==> config.mk <==
export PLATFORM = asap7
export DESIGN_NAME = countdown_timer
export DESIGN_NICKNAME = d
export VERILOG_FILES = /design/src/rtl/countdown_pkg.sv /design/src/rtl/countdown_timer_tick_prescaler.sv /design/src/rtl/countdown_timer.sv
export SDC_FILE = /design/constraint.sdc
export NUM_CORES = 1
export LEC_CHECK = 0
export BUFFER_PORTS_ARGS = -buffer_cell BUFx2_ASAP7_75t_R
export CAP_MARGIN = 25
export CORE_AREA = 1 1 5.1 5.3
export CORNER = BC
export CTS_BUF_LIST = BUFx8_ASAP7_75t_R
export DETAILED_ROUTE_END_ITERATION = 8
export DIE_AREA = 0 0 6.1 6.3
export PLACE_DENSITY = 0.71
export SLEW_MARGIN = 25
export SYNTH_ARGS = -nofsm -noshare
export SYNTH_HDL_FRONTEND = slang
export SYNTH_HIERARCHICAL = 1
export SYNTH_MINIMUM_KEEP_SIZE = 0
export SYNTH_SLANG_ARGS = --single-unit
==> constraint.sdc <==
# times in ps, capacitances in fF
create_clock -name clock_i -period 390 [get_ports clock_i]
set_clock_uncertainty 20 [all_clocks]
set_input_delay 19.5 -clock clock_i [delete_from_list [all_inputs] [get_ports clock_i]]
set_output_delay 19.5 -clock clock_i [all_outputs]
set_load 5 [all_outputs]
==> src/rtl/countdown_pkg.sv <==
// Shared definitions for the countdown timer and its up-counter sibling.
package countdown_pkg;

   // Timer control states
   typedef enum logic {
      IDLE = 1'b0,
      RUN  = 1'b1
   } state_e;

   // Bits needed to hold values 0..max_value
   function automatic int unsigned count_width(input int unsigned max_value);
      return (max_value < 1) ? 1 : $clog2(max_value + 1);
   endfunction

endpackage

==> src/rtl/countdown_timer_tick_prescaler.sv <==
// tick_prescaler: emits one tick every PRESCALE enabled cycles.
// With PRESCALE = 1 the tick is the enable itself and no phase register exists.
module tick_prescaler #(
   parameter int unsigned PRESCALE = 1
) (
   input  logic clk,
   input  logic rst_n,
   input  logic clear,
   input  logic enable,
   output logic tick
);

   if (PRESCALE <= 1) begin : g_bypass
      logic unused_inputs;

      // No division needed: every enabled cycle is a step
      assign unused_inputs = ^{clk, rst_n, clear};
      assign tick          = enable;
   end else begin : g_divide
      localparam int unsigned PW = $clog2(PRESCALE);

      logic [PW-1:0] phase;
      logic          wrap;

      assign wrap = (phase == PW'(PRESCALE - 1));
      assign tick = enable & wrap;

      // Phase counter: advances only when enabled, so pauses keep the phase
      always_ff @(posedge clk or negedge rst_n) begin
         if (!rst_n) begin
            phase <= '0;
         end else if (clear) begin
            phase <= '0;
         end else if (enable) begin
            phase <= wrap ? '0 : phase + PW'(1);
         end
      end
   end

endmodule

==> src/rtl/countdown_timer.sv <==
// countdown_timer: loadable down-counter with start/abort and a done pulse.
// Optional macro COUNTDOWN_AUTO_RELOAD_EN turns it into a periodic pulse generator.
module countdown_timer
   import countdown_pkg::*;
#(
   parameter  int unsigned MAX_COUNTER_VALUE = 10,
   parameter  int unsigned PRESCALE          = 1,
   localparam int unsigned W                 = count_width(MAX_COUNTER_VALUE)
) (
   input  logic         clock_i,
   input  logic         reset_n_i,
   input  logic         start_i,
   input  logic [W-1:0] load_val_i,
   input  logic         enable_i,
   input  logic         abort_i,
   output logic         busy_o,
   output logic         finished_o,
   output logic [W-1:0] counter_val_o
);

   state_e       state_q;
   state_e       state_nxt;
   logic [W-1:0] clamped_val;
   logic [W-1:0] cnt_nxt;
   logic         busy_nxt;
   logic         fin_nxt;
   logic         presc_clr;
   logic         presc_en;
   logic         tick;
`ifdef COUNTDOWN_AUTO_RELOAD_EN
   logic [W-1:0] reload_q;
   logic [W-1:0] reload_nxt;
`endif

   // Saturate oversized start values to the configured maximum
   assign clamped_val = (load_val_i > W'(MAX_COUNTER_VALUE)) ? W'(MAX_COUNTER_VALUE)
                                                            : load_val_i;
   assign presc_en    = enable_i & (state_q == RUN);

   tick_prescaler #(
      .PRESCALE (PRESCALE)
   ) u_prescaler (
      .clk    (clock_i),
      .rst_n  (reset_n_i),
      .clear  (presc_clr),
      .enable (presc_en),
      .tick   (tick)
   );

   // Next-state and next-output decode
   always_comb begin
      state_nxt = state_q;
      cnt_nxt   = counter_val_o;
      busy_nxt  = busy_o;
      fin_nxt   = 1'b0;
      presc_clr = 1'b0;
`ifdef COUNTDOWN_AUTO_RELOAD_EN
      reload_nxt = reload_q;
`endif
      unique case (state_q)
         IDLE: begin
            busy_nxt = 1'b0;
            if (start_i && !abort_i) begin
               presc_clr = 1'b1;
               if (clamped_val == '0) begin
                  // Zero-length delay completes at once without going busy
                  cnt_nxt = '0;
                  fin_nxt = 1'b1;
               end else begin
                  cnt_nxt   = clamped_val;
                  busy_nxt  = 1'b1;
                  state_nxt = RUN;
`ifdef COUNTDOWN_AUTO_RELOAD_EN
                  reload_nxt = clamped_val;
`endif
               end
            end
         end
         RUN: begin
            if (abort_i) begin
               state_nxt = IDLE;
               cnt_nxt   = '0;
               busy_nxt  = 1'b0;
               presc_clr = 1'b1;
            end else if (tick) begin
               if (counter_val_o <= W'(1)) begin
                  fin_nxt = 1'b1;
`ifdef COUNTDOWN_AUTO_RELOAD_EN
                  cnt_nxt = reload_q;
`else
                  cnt_nxt   = '0;
                  busy_nxt  = 1'b0;
                  state_nxt = IDLE;
`endif
               end else begin
                  cnt_nxt = counter_val_o - W'(1);
               end
            end
         end
         default: begin
            state_nxt = IDLE;
            cnt_nxt   = '0;
            busy_nxt  = 1'b0;
         end
      endcase
   end

   // State and output registers
   always_ff @(posedge clock_i or negedge reset_n_i) begin
      if (!reset_n_i) begin
         state_q       <= IDLE;
         counter_val_o <= '0;
         busy_o        <= 1'b0;
         finished_o    <= 1'b0;
      end else begin
         state_q       <= state_nxt;
         counter_val_o <= cnt_nxt;
         busy_o        <= busy_nxt;
         finished_o    <= fin_nxt;
      end
   end

`ifdef COUNTDOWN_AUTO_RELOAD_EN
   // Reload value captured on each accepted start
   always_ff @(posedge clock_i or negedge reset_n_i) begin
      if (!reset_n_i) begin
         reload_q <= '0;
      end else begin
         reload_q <= reload_nxt;
      end
   end
`endif

endmodule

After elaboration in Yosys (flattened, before gate mapping)
Index checks and enable logic that the tools add are counted.
{"block": "totals", "ff_bits": 7, "in_bits": 9, "out_inout_bits": 6, "elab_cells": 40}
{"block": "op_classes", "add_sub_neg": 1, "n_lt_le_gt_ge": 2, "n_eq_ne": 3, "mux": 23, "bitwise": 2, "n_reduce_logical": 5}
{"operator": "two-way mux 4 bit", "count": 6}
{"operator": "two-way mux 1 bit", "count": 13}
{"operator": "one-hot mux 4 bit (2 select lines)", "count": 1}
{"operator": "!= test 3 x 2 -> 1 bit, second input constant", "count": 2}
{"operator": "one-hot mux 1 bit (2 select lines)", "count": 3}
{"operator": "> comparator 4 bit, second input constant", "count": 1}
{"operator": "<= comparator 4 x 1 -> 1 bit, second input constant", "count": 1}
{"operator": "zero test 4 bit", "count": 1}
{"operator": "AND reduction 2 bit", "count": 2}
{"operator": "subtractor 4 x 1 -> 4 bit, second input constant", "count": 1}
{"operator": "!= test 2 bit, second input constant", "count": 1}
{"operator": "AND 1 bit", "count": 1}
{"operator": "logical AND 1 bit", "count": 1}
{"operator": "zero test 1 bit", "count": 1}
{"operator": "NOT 1 bit", "count": 1}

Logic depth before layout (Yosys ltp)
Gate-level depths: netlist of the first run.
{"block": "depth", "ltp_word": 6, "depth_mapped": 8, "depth_no_buf": 6}

By module
The synthesis of the first run kept the hierarchy.
{"module": "countdown_timer", "instances": 1, "cells_each": 51, "area_each_um2": 6.678, "seq_area_each_um2": 2.654}
{"module": "tick_prescaler", "instances": 1, "cells_each": 1, "area_each_um2": 0.073, "seq_area_each_um2": 0.000}

Least setup slack after synthesis of the first run
No wires, ideal clock.
{"block": "synth_path", "kind": "reg2reg", "startpoint": "register state_q", "endpoint": "register counter_val_o[0]", "t_arrival_ps": 179.1, "required_ps": 355.3, "slack_ps": 176.2, "stages_incl_launch_ff": 9, "path_cell_list": "DFFASRHQNx1 INVx1 AND2x2 BUFx2 OR2x2 AO22x2 BUFx6f NAND2x1 OA21x2"}
{"block": "synth_via", "elab_chain_cells": 3}
{"item": "from (decl)", "line": "countdown_timer.sv:21", "source": "state_e state_q;"}
{"item": "from (signal assigned)", "line": "countdown_timer.sv:116", "source": "state_q <= state_nxt;"}
{"item": "AND 1 bit", "line": "countdown_timer.sv:38", "source": "assign presc_en = enable_i & (state_q == RUN);"}
{"item": "via presc_en", "line": "countdown_timer.sv:28", "source": "logic presc_en;"}
{"item": "!= test 3 x 2 -> 1 bit (no source line)"}
{"item": "AND reduction 2 bit (no source line)"}
{"item": "to (signal assigned)", "line": "countdown_timer.sv:117", "source": "counter_val_o <= cnt_nxt;"}
{"item": "to (decl)", "line": "countdown_timer.sv:18", "source": "output logic [W-1:0] counter_val_o"}
The timed path passes the listed nets, and every way through them passes these cells.
A chain may end at the register's enable or synchronous reset.

Worst setup path after layout of the first run
Ends and elaborated chain as after synthesis.

==> impl_metrics.csv, run 1 <==
group,metric,value,unit
detailed_routing,m4_length,20,µm
setup_path,crit_slowest_cell,"DFFASRHQNx1",
setup_path,crit_path_start_kind,"flip-flop",
detailed_routing,drt_iter0_markers,0,
power,power.density,13460,nW/µm²
clocking,clk_pin_slew,8,ps
logic_synthesis,ys_warn_count,33,
timing,tns,0,ps
clocking,worstSkewPairLatency,31,ps
clocking,cts_tree,"built",
setup_path,crit_fanout,7,
setup_path,rr_worst_depth,6,
min_path,hp-class,"primary input to flip-flop",
power,p_leak,4.672,nW
logic_synthesis,synthCells,51,
detailed_routing,highest_layer,"M5",
detailed_routing,via_count,599,
clocking,ctsLongestPathBuffers,2,
setup_path,crit_required,388,ps
timing,fin_hold_ws,-0.3293,ps
timing,slew_viol_final,0,
logic_synthesis,avgSynthCellArea,0.1306,µm²
detailed_routing,wl,139,µm
cells_and_area,area_growth,45.30,%
detailed_routing,wl_m2,53,µm
run_status,status,"complete, but fails checks",
clocking,cts-root-buf,"BUFx8",
global_route,grt_pass1_vias,537,
setup_path,worstPathCellList,"INVx1, AND2x2, OR2x2, AO22x2, NAND2x1, OA21x2",
cells_and_area,design_area,9.681,µm²
timing,clock.fmax,4833,MHz
cells_and_area,drive_above_1_share,0.4750,
detailed_routing,first_pass_iters,1,
timing,min_period_over_period,0.5306,
global_route,grt_pass1_wl,221,µm
setup_path,worstPathArrival,205,ps
floorplanning,fp.coreArea,16.40,µm²
global_route,grt_max_degree,8,
floorplanning,die_y,6.300,µm
timing,hold_viol,2,
clocking,cts-resized-gates,0,
timing,slew_headroom,0.8616,
cells_and_area,post-route-util,0.5902,
timing,rsz0062_at_grt,"false",
cells_and_area,nFillCells,97,
setup_path,crit_buf_inv,1,
logic_synthesis,synthesis.area,6.663,µm²
detailed_routing,m3_length,59,µm
floorplanning,die_area,38.43,µm²
clocking,cts_sinks,7,
floorplanning,num_rows,15,
clocking,cts_made_buffers,3,
min_path,worst_hold_path.num_cells,3,
global_route,grt_use_total,0.04720,
power,power.total,0.1303,mW
detailed_routing,drtAntennaViolNets,0,
floorplanning,io_pins,15,
detailed_routing,remaining_drc_errors,0,
run_status,violations,"hold timing",
timing,post-route-min-period,206.9,ps
setup_path,cp_slowest_stage_delay,56,ps
placement,portBuffers,14,
floorplanning,initial_utilization,0.4062,
power,ir_drop,3.289,mV
detailed_routing,routedWlPerCell,1.264,µm
cells_and_area,nets,90,
global_route,grt-ovfl-total,0,
job,maxCapViolCount,0,
cells_and_area,antennaDiodeCount,0,
setup_path,critPathCaptureType,"flip-flop",
placement,place_area,8.602,µm²
setup_path,path_depth,6,
detailed_routing,routed_via_density,5.445,
clocking,htreeDepth,1,
clocking,postCtsSetupBuffers,0,
setup_path,crit_type,"flip-flop to flip-flop",
setup_path,cpLargestDelayFamily,"flip-flops",
placement,globalplace.congestion,0.4581,
timing,worstMarginPinSlew,44.28,ps
placement,dp_hpwl,105.8,µm
clocking,postCtsHoldBufs,7,
timing,setup_violations,0,
floorplanning,fp.dieW,6.100,µm
-- registers in the layout (all words and copies together) (netlist names) --
register       count
busy_o             1
finished_o         1
counter_val_o      4
state_q            1
-- per-layer routing --
layer	global-route usage	vias to the layer above
M7	0	-
M2	0.1011	318
M1	-	227
M6	0	0
M5	0.03373	0
M3	0.07486	47
M4	0.02752	7
-- area by class of cell --
type | count | area [µm²] | area share
Multi-Input combinational cell | 30 | 3.266 | 0.3373
Sequential cell | 7 | 2.654 | 0.2741
Timing Repair Buffer | 21 | 1.531 | 0.1581
Tap cell | 30 | 0.8748 | 0.09036
Clock buffer | 3 | 0.5249 | 0.05422
Inverter | 11 | 0.4811 | 0.04970
Tie cell | 7 | 0.3062 | 0.03163
Clock inverter | 1 | 0.04374 | 0.004518
-- stage by stage --
stage	instances	worst slack (ps)
floorplan	57	179.5
global placement	99	188.0
detailed placement	99	185.7
CTS	110	185.3
global route	110	181.5
finish	110	183.1
-- path summary, 6_finish.rpt --
path | slack, ps | end | from
setup / recovery | 183 | counter_val_o[0] | state_q
min in group asynchronous | 0.9 | counter_val_o[2] | reset_n_i
max in group asynchronous | 340 | state_q | reset_n_i
setup reg to reg | 183 | counter_val_o[0] | state_q
hold reg to reg | 30 | busy_o | busy_o
hold / removal | -0.3 | busy_o | start_i
-- cell usage in the layout (no fill, tap or decap), drive strengths merged --
master	count
BUF	24
OR2	3
DFFASRHQN	7
AO33	1
NOR2	2
AO21	2
AND3	3
AND2	3
OR4	1
AO22	3
NAND2	2
TIEHI	7
OA21	2
INV	12
AO32	4
OA33	1
AOI21	1
OAI21	2
-- worst reg2reg max path, stage delays in order (launching register included) --
cell         delay, ps
DFFASRHQNx1         56
INVx1               19
AND2x2              23
OR2x2               17
AO22x2              28
NAND2x1             15
OA21x2              17
-- report_power, final --
part           internal [mW]  switching, mW
Sequential            0.0286        0.00691
Clock                 0.0352         0.0116
Combinational         0.0217         0.0263
Total                 0.0855         0.0448
No activity file was read; power rests on OpenSTA's default activity.
==> run 2, diff against run 1 <==
--- a/config.mk
+++ b/config.mk
@@ -12,7 +12,7 @@
 export CTS_BUF_LIST = BUFx8_ASAP7_75t_R
 export DETAILED_ROUTE_END_ITERATION = 8
 export DIE_AREA = 0 0 6.1 6.3
-export PLACE_DENSITY = 0.71
+export PLACE_DENSITY = 0.74
 export SLEW_MARGIN = 25
 export SYNTH_ARGS = -nofsm -noshare
 export SYNTH_HDL_FRONTEND = slang
==> constraint.sdc (replaced) <==
# times in ps, capacitances in fF
create_clock -name clock_i -period 170 [get_ports clock_i]
set_clock_uncertainty 20 [all_clocks]
set_input_delay 8.5 -clock clock_i [delete_from_list [all_inputs] [get_ports clock_i]]
set_output_delay 8.5 -clock clock_i [all_outputs]
set_load 5 [all_outputs]
==> impl_metrics.csv, run 2 (synthesis results as in run 1) <==
group,metric,value,unit
floorplanning,initial_utilization,0.4062,
timing,worst_slack,-2.589,ps
cells_and_area,area_growth,63.02,%
power,p_leak,5.640,nW
power,seqPwrFrac,0.240,
global_route,grt_max_degree,8,
placement,place_inst,105,
run_status,violations,"setup timing",
setup_path,crit_slowest_cell,"DFFASRHQNx1",
placement,place_ws,-2.084,ps
timing,setup_violations,1,
timing,post-route-min-period,172.6,ps
placement,globalplace.congestion,0.4671,
floorplanning,num_rows,15,
min_path,hp-class,"primary input to async pin",
setup_path,crit_required,168,ps
clocking,htreeDepth,1,
floorplanning,io_pins,15,
cells_and_area,layout_common_cells,"BUFx2 (30), INVx1 (12), DFFASRHQNx1 (7), TIEHIx1 (7), BUFx3 (6)",
timing,rsz0062_at_grt,"true",
timing,hold_viol,0,
cells_and_area,post-route-util,0.6622,
clocking,ctsLongestPathBuffers,2,
setup_path,crit_type,"flip-flop to flip-flop",
run_status,status,"complete, but fails checks",
cells_and_area,fin_cells,125,
clocking,worstSkewPairLatency,31,ps
setup_path,cp_slowest_stage_delay,42,ps
cells_and_area,largest-register,"counter_val_o",
detailed_routing,via_count,647,
detailed_routing,m4_length,20,µm
detailed_routing,drt_iter0_markers,5,
placement,dp_hpwl,110.9,µm
detailed_routing,first_pass_iters,2,
detailed_routing,wl,149,µm
detailed_routing,routed_via_density,5.176,
setup_path,worstPathArrival,171,ps
cells_and_area,nets,105,
detailed_routing,wl_m2,48,µm
cells_and_area,drive_above_1_share,0.5579,
floorplanning,fp.coreArea,16.40,µm²
detailed_routing,routedWlPerCell,1.192,µm
timing,min_period_over_period,1.015,
placement,portBuffers,14,
power,power_frac_comb,0.422,
global_route,grt_use_total,0.05572,
clocking,cts_sinks,7,
setup_path,critPathCaptureType,"flip-flop",
cells_and_area,layout_commonest_cell,"BUFx2",
clocking,cts_made_buffers,3,
global_route,grt_pass1_wl,257,µm
setup_path,crit_fanout,7,
power,power.density,29240,nW/µm²
cells_and_area,nFillCells,103,
cells_and_area,antennaDiodeCount,0,
power,power.switching,0.1068,mW
clocking,clk_pin_slew,8,ps
clocking,cts_tree,"built",
timing,slew_viol_final,0,
timing,clock.fmax,5794,MHz
global_route,grt-ovfl-total,0,
timing,fin_hold_ws,0.2744,ps
timing,worstMarginPinSlew,38.55,ps
clocking,cts-root-buf,"BUFx8",
power,p_int,0.2108,mW
detailed_routing,drtAntennaViolNets,0,
job,maxCapViolCount,0,
floorplanning,die_area,38.43,µm²
detailed_routing,m3_length,72,µm
power,swShare,0.3364,
setup_path,crit_path_start_kind,"flip-flop",
timing,slew_headroom,0.8795,
floorplanning,fp.dieW,6.100,µm
power,ir_drop,7.356,mV
global_route,grt_pass1_vias,624,
setup_path,worstPathCellList,"INVx1, AND2x2, OR2x2, AO22x2, NAND2x1, OA21x2",
cells_and_area,largest_register_ffs,4,
power,pwr-share-clk,0.338,
floorplanning,die_y,6.300,µm
detailed_routing,remaining_drc_errors,0,
[run 2: cell count changes in the layout (fill, tap and decap cells not counted), sizes merged]
cell  change
BUF      +15
[run 2: worst max-delay path, delay by kind of cell (launching register included)]
kind                   cells  cell delay [ps]
AOI/OAI and AO/OA          2               43
buffers and inverters      1               10
DFF                        1               42
and+or+nand+nor            3               43
[run 2: timing repair]
item	in CTS	in global routing
hold endpoints to repair	14	0
setup buffers	0	0
setup endpoints to repair	1	4
pin swaps	1	1
hold buffers	16	0
gates resized for setup	0	0
[run 2: layout make-up]
cell class | count | area, µm² | area share
Tap cell | 30 | 0.8748 | 0.08054
Clock inverter | 1 | 0.04374 | 0.004027
Sequential cell | 7 | 2.654 | 0.2443
Inverter | 11 | 0.4811 | 0.04430
Timing Repair Buffer | 36 | 2.712 | 0.2497
Tie cell | 7 | 0.3062 | 0.02819
Clock buffer | 3 | 0.5249 | 0.04832
Multi-Input combinational cell | 30 | 3.266 | 0.3007
[run 2: power by group through the flow]
| stage | sequential (mW) | clock [mW] | combinational [mW] |
|---|---|---|---|
| after floorplan | 0.0798 | 0 | 0.0868 |
| after detailed placement | 0.0770 | 0 | 0.125 |
| final | 0.0762 | 0.107 | 0.134 |
| after global placement | 0.0766 | 0 | 0.125 |
| after CTS | 0.0763 | 0.108 | 0.134 |
| after global routing | 0.0770 | 0.112 | 0.139 |
[run 2: per-stage QoR]
| step | cell area, µm² | total power [mW] | TNS (ps) |
|---|---|---|---|
| global route | 10.86 | 0.3282 | -10.76 |
| detailed placement | 9.127 | 0.2022 | -2.084 |
| global placement | 9.127 | 0.2013 | 0 |
| finish | 10.86 | 0.3176 | -2.589 |
| floorplan | 6.940 | 0.1666 | -141.1 |
| CTS | 10.86 | 0.3183 | -1.160 |
[run 2: path summary, 6_finish.rpt]
path / slack [ps] / end / depth (start not counted) / start
max: -3 / counter_val_o[0] / 6 / state_q
min: 0.3 / counter_val_o[1] / 5 / reset_n_i
max reg2reg: -3 / counter_val_o[0] / 6 / state_q
min reg2reg: 30 / busy_o / 2 / busy_o
max in group asynchronous: 119 / state_q / 5 / reset_n_i
min in group clock_i: 0.7 / busy_o / 4 / abort_i
[run 2: per-layer routing]
metal	GRT usage	up-vias	share of wire
M1	-	257	-
M2	0.1026	342	0.32
M3	0.1025	41	0.48
M4	0.02638	7	0.13
M5	0.04461	0	0.054
M6	0	0	0
M7	0	-	0
==> run 3, diff against run 2 <==
--- a/config.mk
+++ b/config.mk
@@ -13,6 +13,7 @@
 export DETAILED_ROUTE_END_ITERATION = 8
 export DIE_AREA = 0 0 6.1 6.3
 export PLACE_DENSITY = 0.74
+export SETUP_SLACK_MARGIN = 50.0
 export SLEW_MARGIN = 25
 export SYNTH_ARGS = -nofsm -noshare
 export SYNTH_HDL_FRONTEND = slang
==> impl_metrics.csv, run 3 (synthesis results as in run 1) <==
group,metric,value,unit
setup_path,cpLargestDelayFamily,"compound AO/OA/AOI/OAI gates",
clocking,cts-root-buf,"BUFx8",
detailed_routing,routedWlPerCell,1.185,µm
setup_path,crit_required,168,ps
run_status,status,"complete, but fails checks",
detailed_routing,drtAntennaViolNets,0,
timing,hold_viol,0,
power,ir_drop,6.991,mV
setup_path,critPathCaptureType,"flip-flop",
global_route,grt-ovfl-total,0,
job,maxCapViolCount,0,
setup_path,crit_type,"flip-flop to flip-flop",
timing,clock.fmax,5833,MHz
clocking,htreeDepth,1,
cells_and_area,post-route-util,0.7173,
setup_path,crit_fanout,7,
timing,slew_headroom,0.8810,
clocking,ctsLongestPathBuffers,2,
setup_path,cp_slowest_stage_delay,42,ps
detailed_routing,first_pass_iters,2,
floorplanning,fp.dieW,6.100,µm
detailed_routing,drt_iter0_markers,7,
clocking,cts_made_buffers,3,
power,power.density,30310,nW/µm²
global_route,grt_pass1_wl,255,µm
cells_and_area,nFillCells,79,
clocking,worstSkewPairLatency,31,ps
clocking,cts_sinks,7,
cells_and_area,layout_common_cells,"BUFx2 (22), BUFx3 (15), INVx1 (9)",
power,p_leak,6.634,nW
cells_and_area,largest_register_ffs,4,
cells_and_area,nets,110,
cells_and_area,largest-register,"counter_val_o",
clocking,cts_tree,"built",
min_path,hp-class,"primary input to async pin",
floorplanning,num_rows,15,
timing,rsz0062_at_grt,"true",
cells_and_area,drive_above_1_share,0.6300,
floorplanning,fp.coreArea,16.40,µm²
timing,setup_violations,1,
cells_and_area,area_growth,76.59,%
timing,worst_slack,-1.433,ps
cells_and_area,antennaDiodeCount,0,
setup_path,r2r_slack,-1,ps
setup_path,crit_buf_inv,1,
detailed_routing,remaining_drc_errors,0,
detailed_routing,via_count,664,
timing,min_period_over_period,1.008,
cells_and_area,layout_commonest_cell,"BUFx2",
floorplanning,die_area,38.43,µm²
clocking,clk_pin_slew,7,ps
placement,dp_hpwl,111.9,µm
placement,globalplace.congestion,0.4701,
detailed_routing,wl,154,µm
setup_path,worstPathArrival,169,ps
setup_path,reg2reg_to,"counter_val_o[0]",
timing,slew_viol_final,0,
global_route,grt_max_degree,8,
global_route,grt_pass1_vias,660,
detailed_routing,routed_via_density,5.108,
setup_path,worstPathCellList,"INVx1, AND2x2, OR2x2, AO22x2, NAND2x1, OA21x2",
floorplanning,die_y,6.300,µm
setup_path,crit_path_start_kind,"flip-flop",
global_route,grt_use_total,0.05298,
setup_path,rr_worst_depth,6,
placement,portBuffers,14,
setup_path,crit_slowest_cell,"DFFASRHQNx1",
floorplanning,initial_utilization,0.4062,
timing,fin_hold_ws,0.4578,ps
timing,worstMarginPinSlew,38.07,ps
run_status,violations,"setup timing",
timing,post-route-min-period,171.4,ps
setup_path,r2r_start,"state_q",
floorplanning,io_pins,15,
==> run 3: final cells by class <==
cell class	instances	area [µm²]	share of cell area
sequential	7	2.654	0.2255
inverter	11	0.5249	0.04461
clock inverter	1	0.04374	0.003717
tap	30	0.8748	0.07435
timing repair buffer	41	3.499	0.2974
tie	7	0.3062	0.02602
clock buffer	3	0.5249	0.04461
multi-input combinational	30	3.339	0.2838
==> run 3: layer usage <==
metal	wire, µm	up-vias	track usage
M7	0	-	0
M6	0	0	0
M5	8	0	0.03700
M4	17	8	0.02064
M3	77	41	0.1033
M2	51	348	0.09907
M1	-	267	-
==> run 3: how the worst max path moves through the flow <==
stage	from	end	slack [ps]	cells after the start
3_3_place_gp	state_q	counter_val_o[0]	1	6
3_5_place_dp	state_q	counter_val_o[0]	-2	6
6_report	state_q	counter_val_o[0]	-1	6
2_1_floorplan	state_q	counter_val_o[0]	-36	8
5_1_grt	state_q	counter_val_o[0]	-4	6
4_1_cts	state_q	counter_val_o[0]	-1	6
==> run 3: worst reg2reg max path, delay by kind of cell (launching register included) <==
family / cells / stage delay (ps)
AOI/OAI and AO/OA: 2 / 43
buffers and inverters: 1 / 10
DFF: 1 / 42
and+or+nand+nor: 3 / 43
==> run 3: report_power, final <==
part	switching [mW]	internal, mW
sequential	0.00945	0.0656
combinational	0.0812	0.0934
clock	0.0263	0.0807
==> run 3: stage by stage <==
stage               worst slack, ps  std cells  area, µm²  total power, mW  setup TNS [ps]
floorplan                    -36.15         57      6.940           0.1667          -140.8
global placement              1.086        106      9.215           0.2059               0
detailed placement           -1.861        106      9.215           0.2071          -1.861
CTS                          -1.320        129      11.47           0.3480          -1.320
global route                 -4.354        130      11.77           0.3657          -9.808
finish                       -1.433        130      11.77           0.3566          -1.433
==> run 3: repair_timing <==
item                       CTS  global route
setup buffers                5             1
hold buffers                14             0
pin swaps                    2             1
resized for setup           12             7
hold endpoints to repair    14             0
setup endpoints to repair   13            13
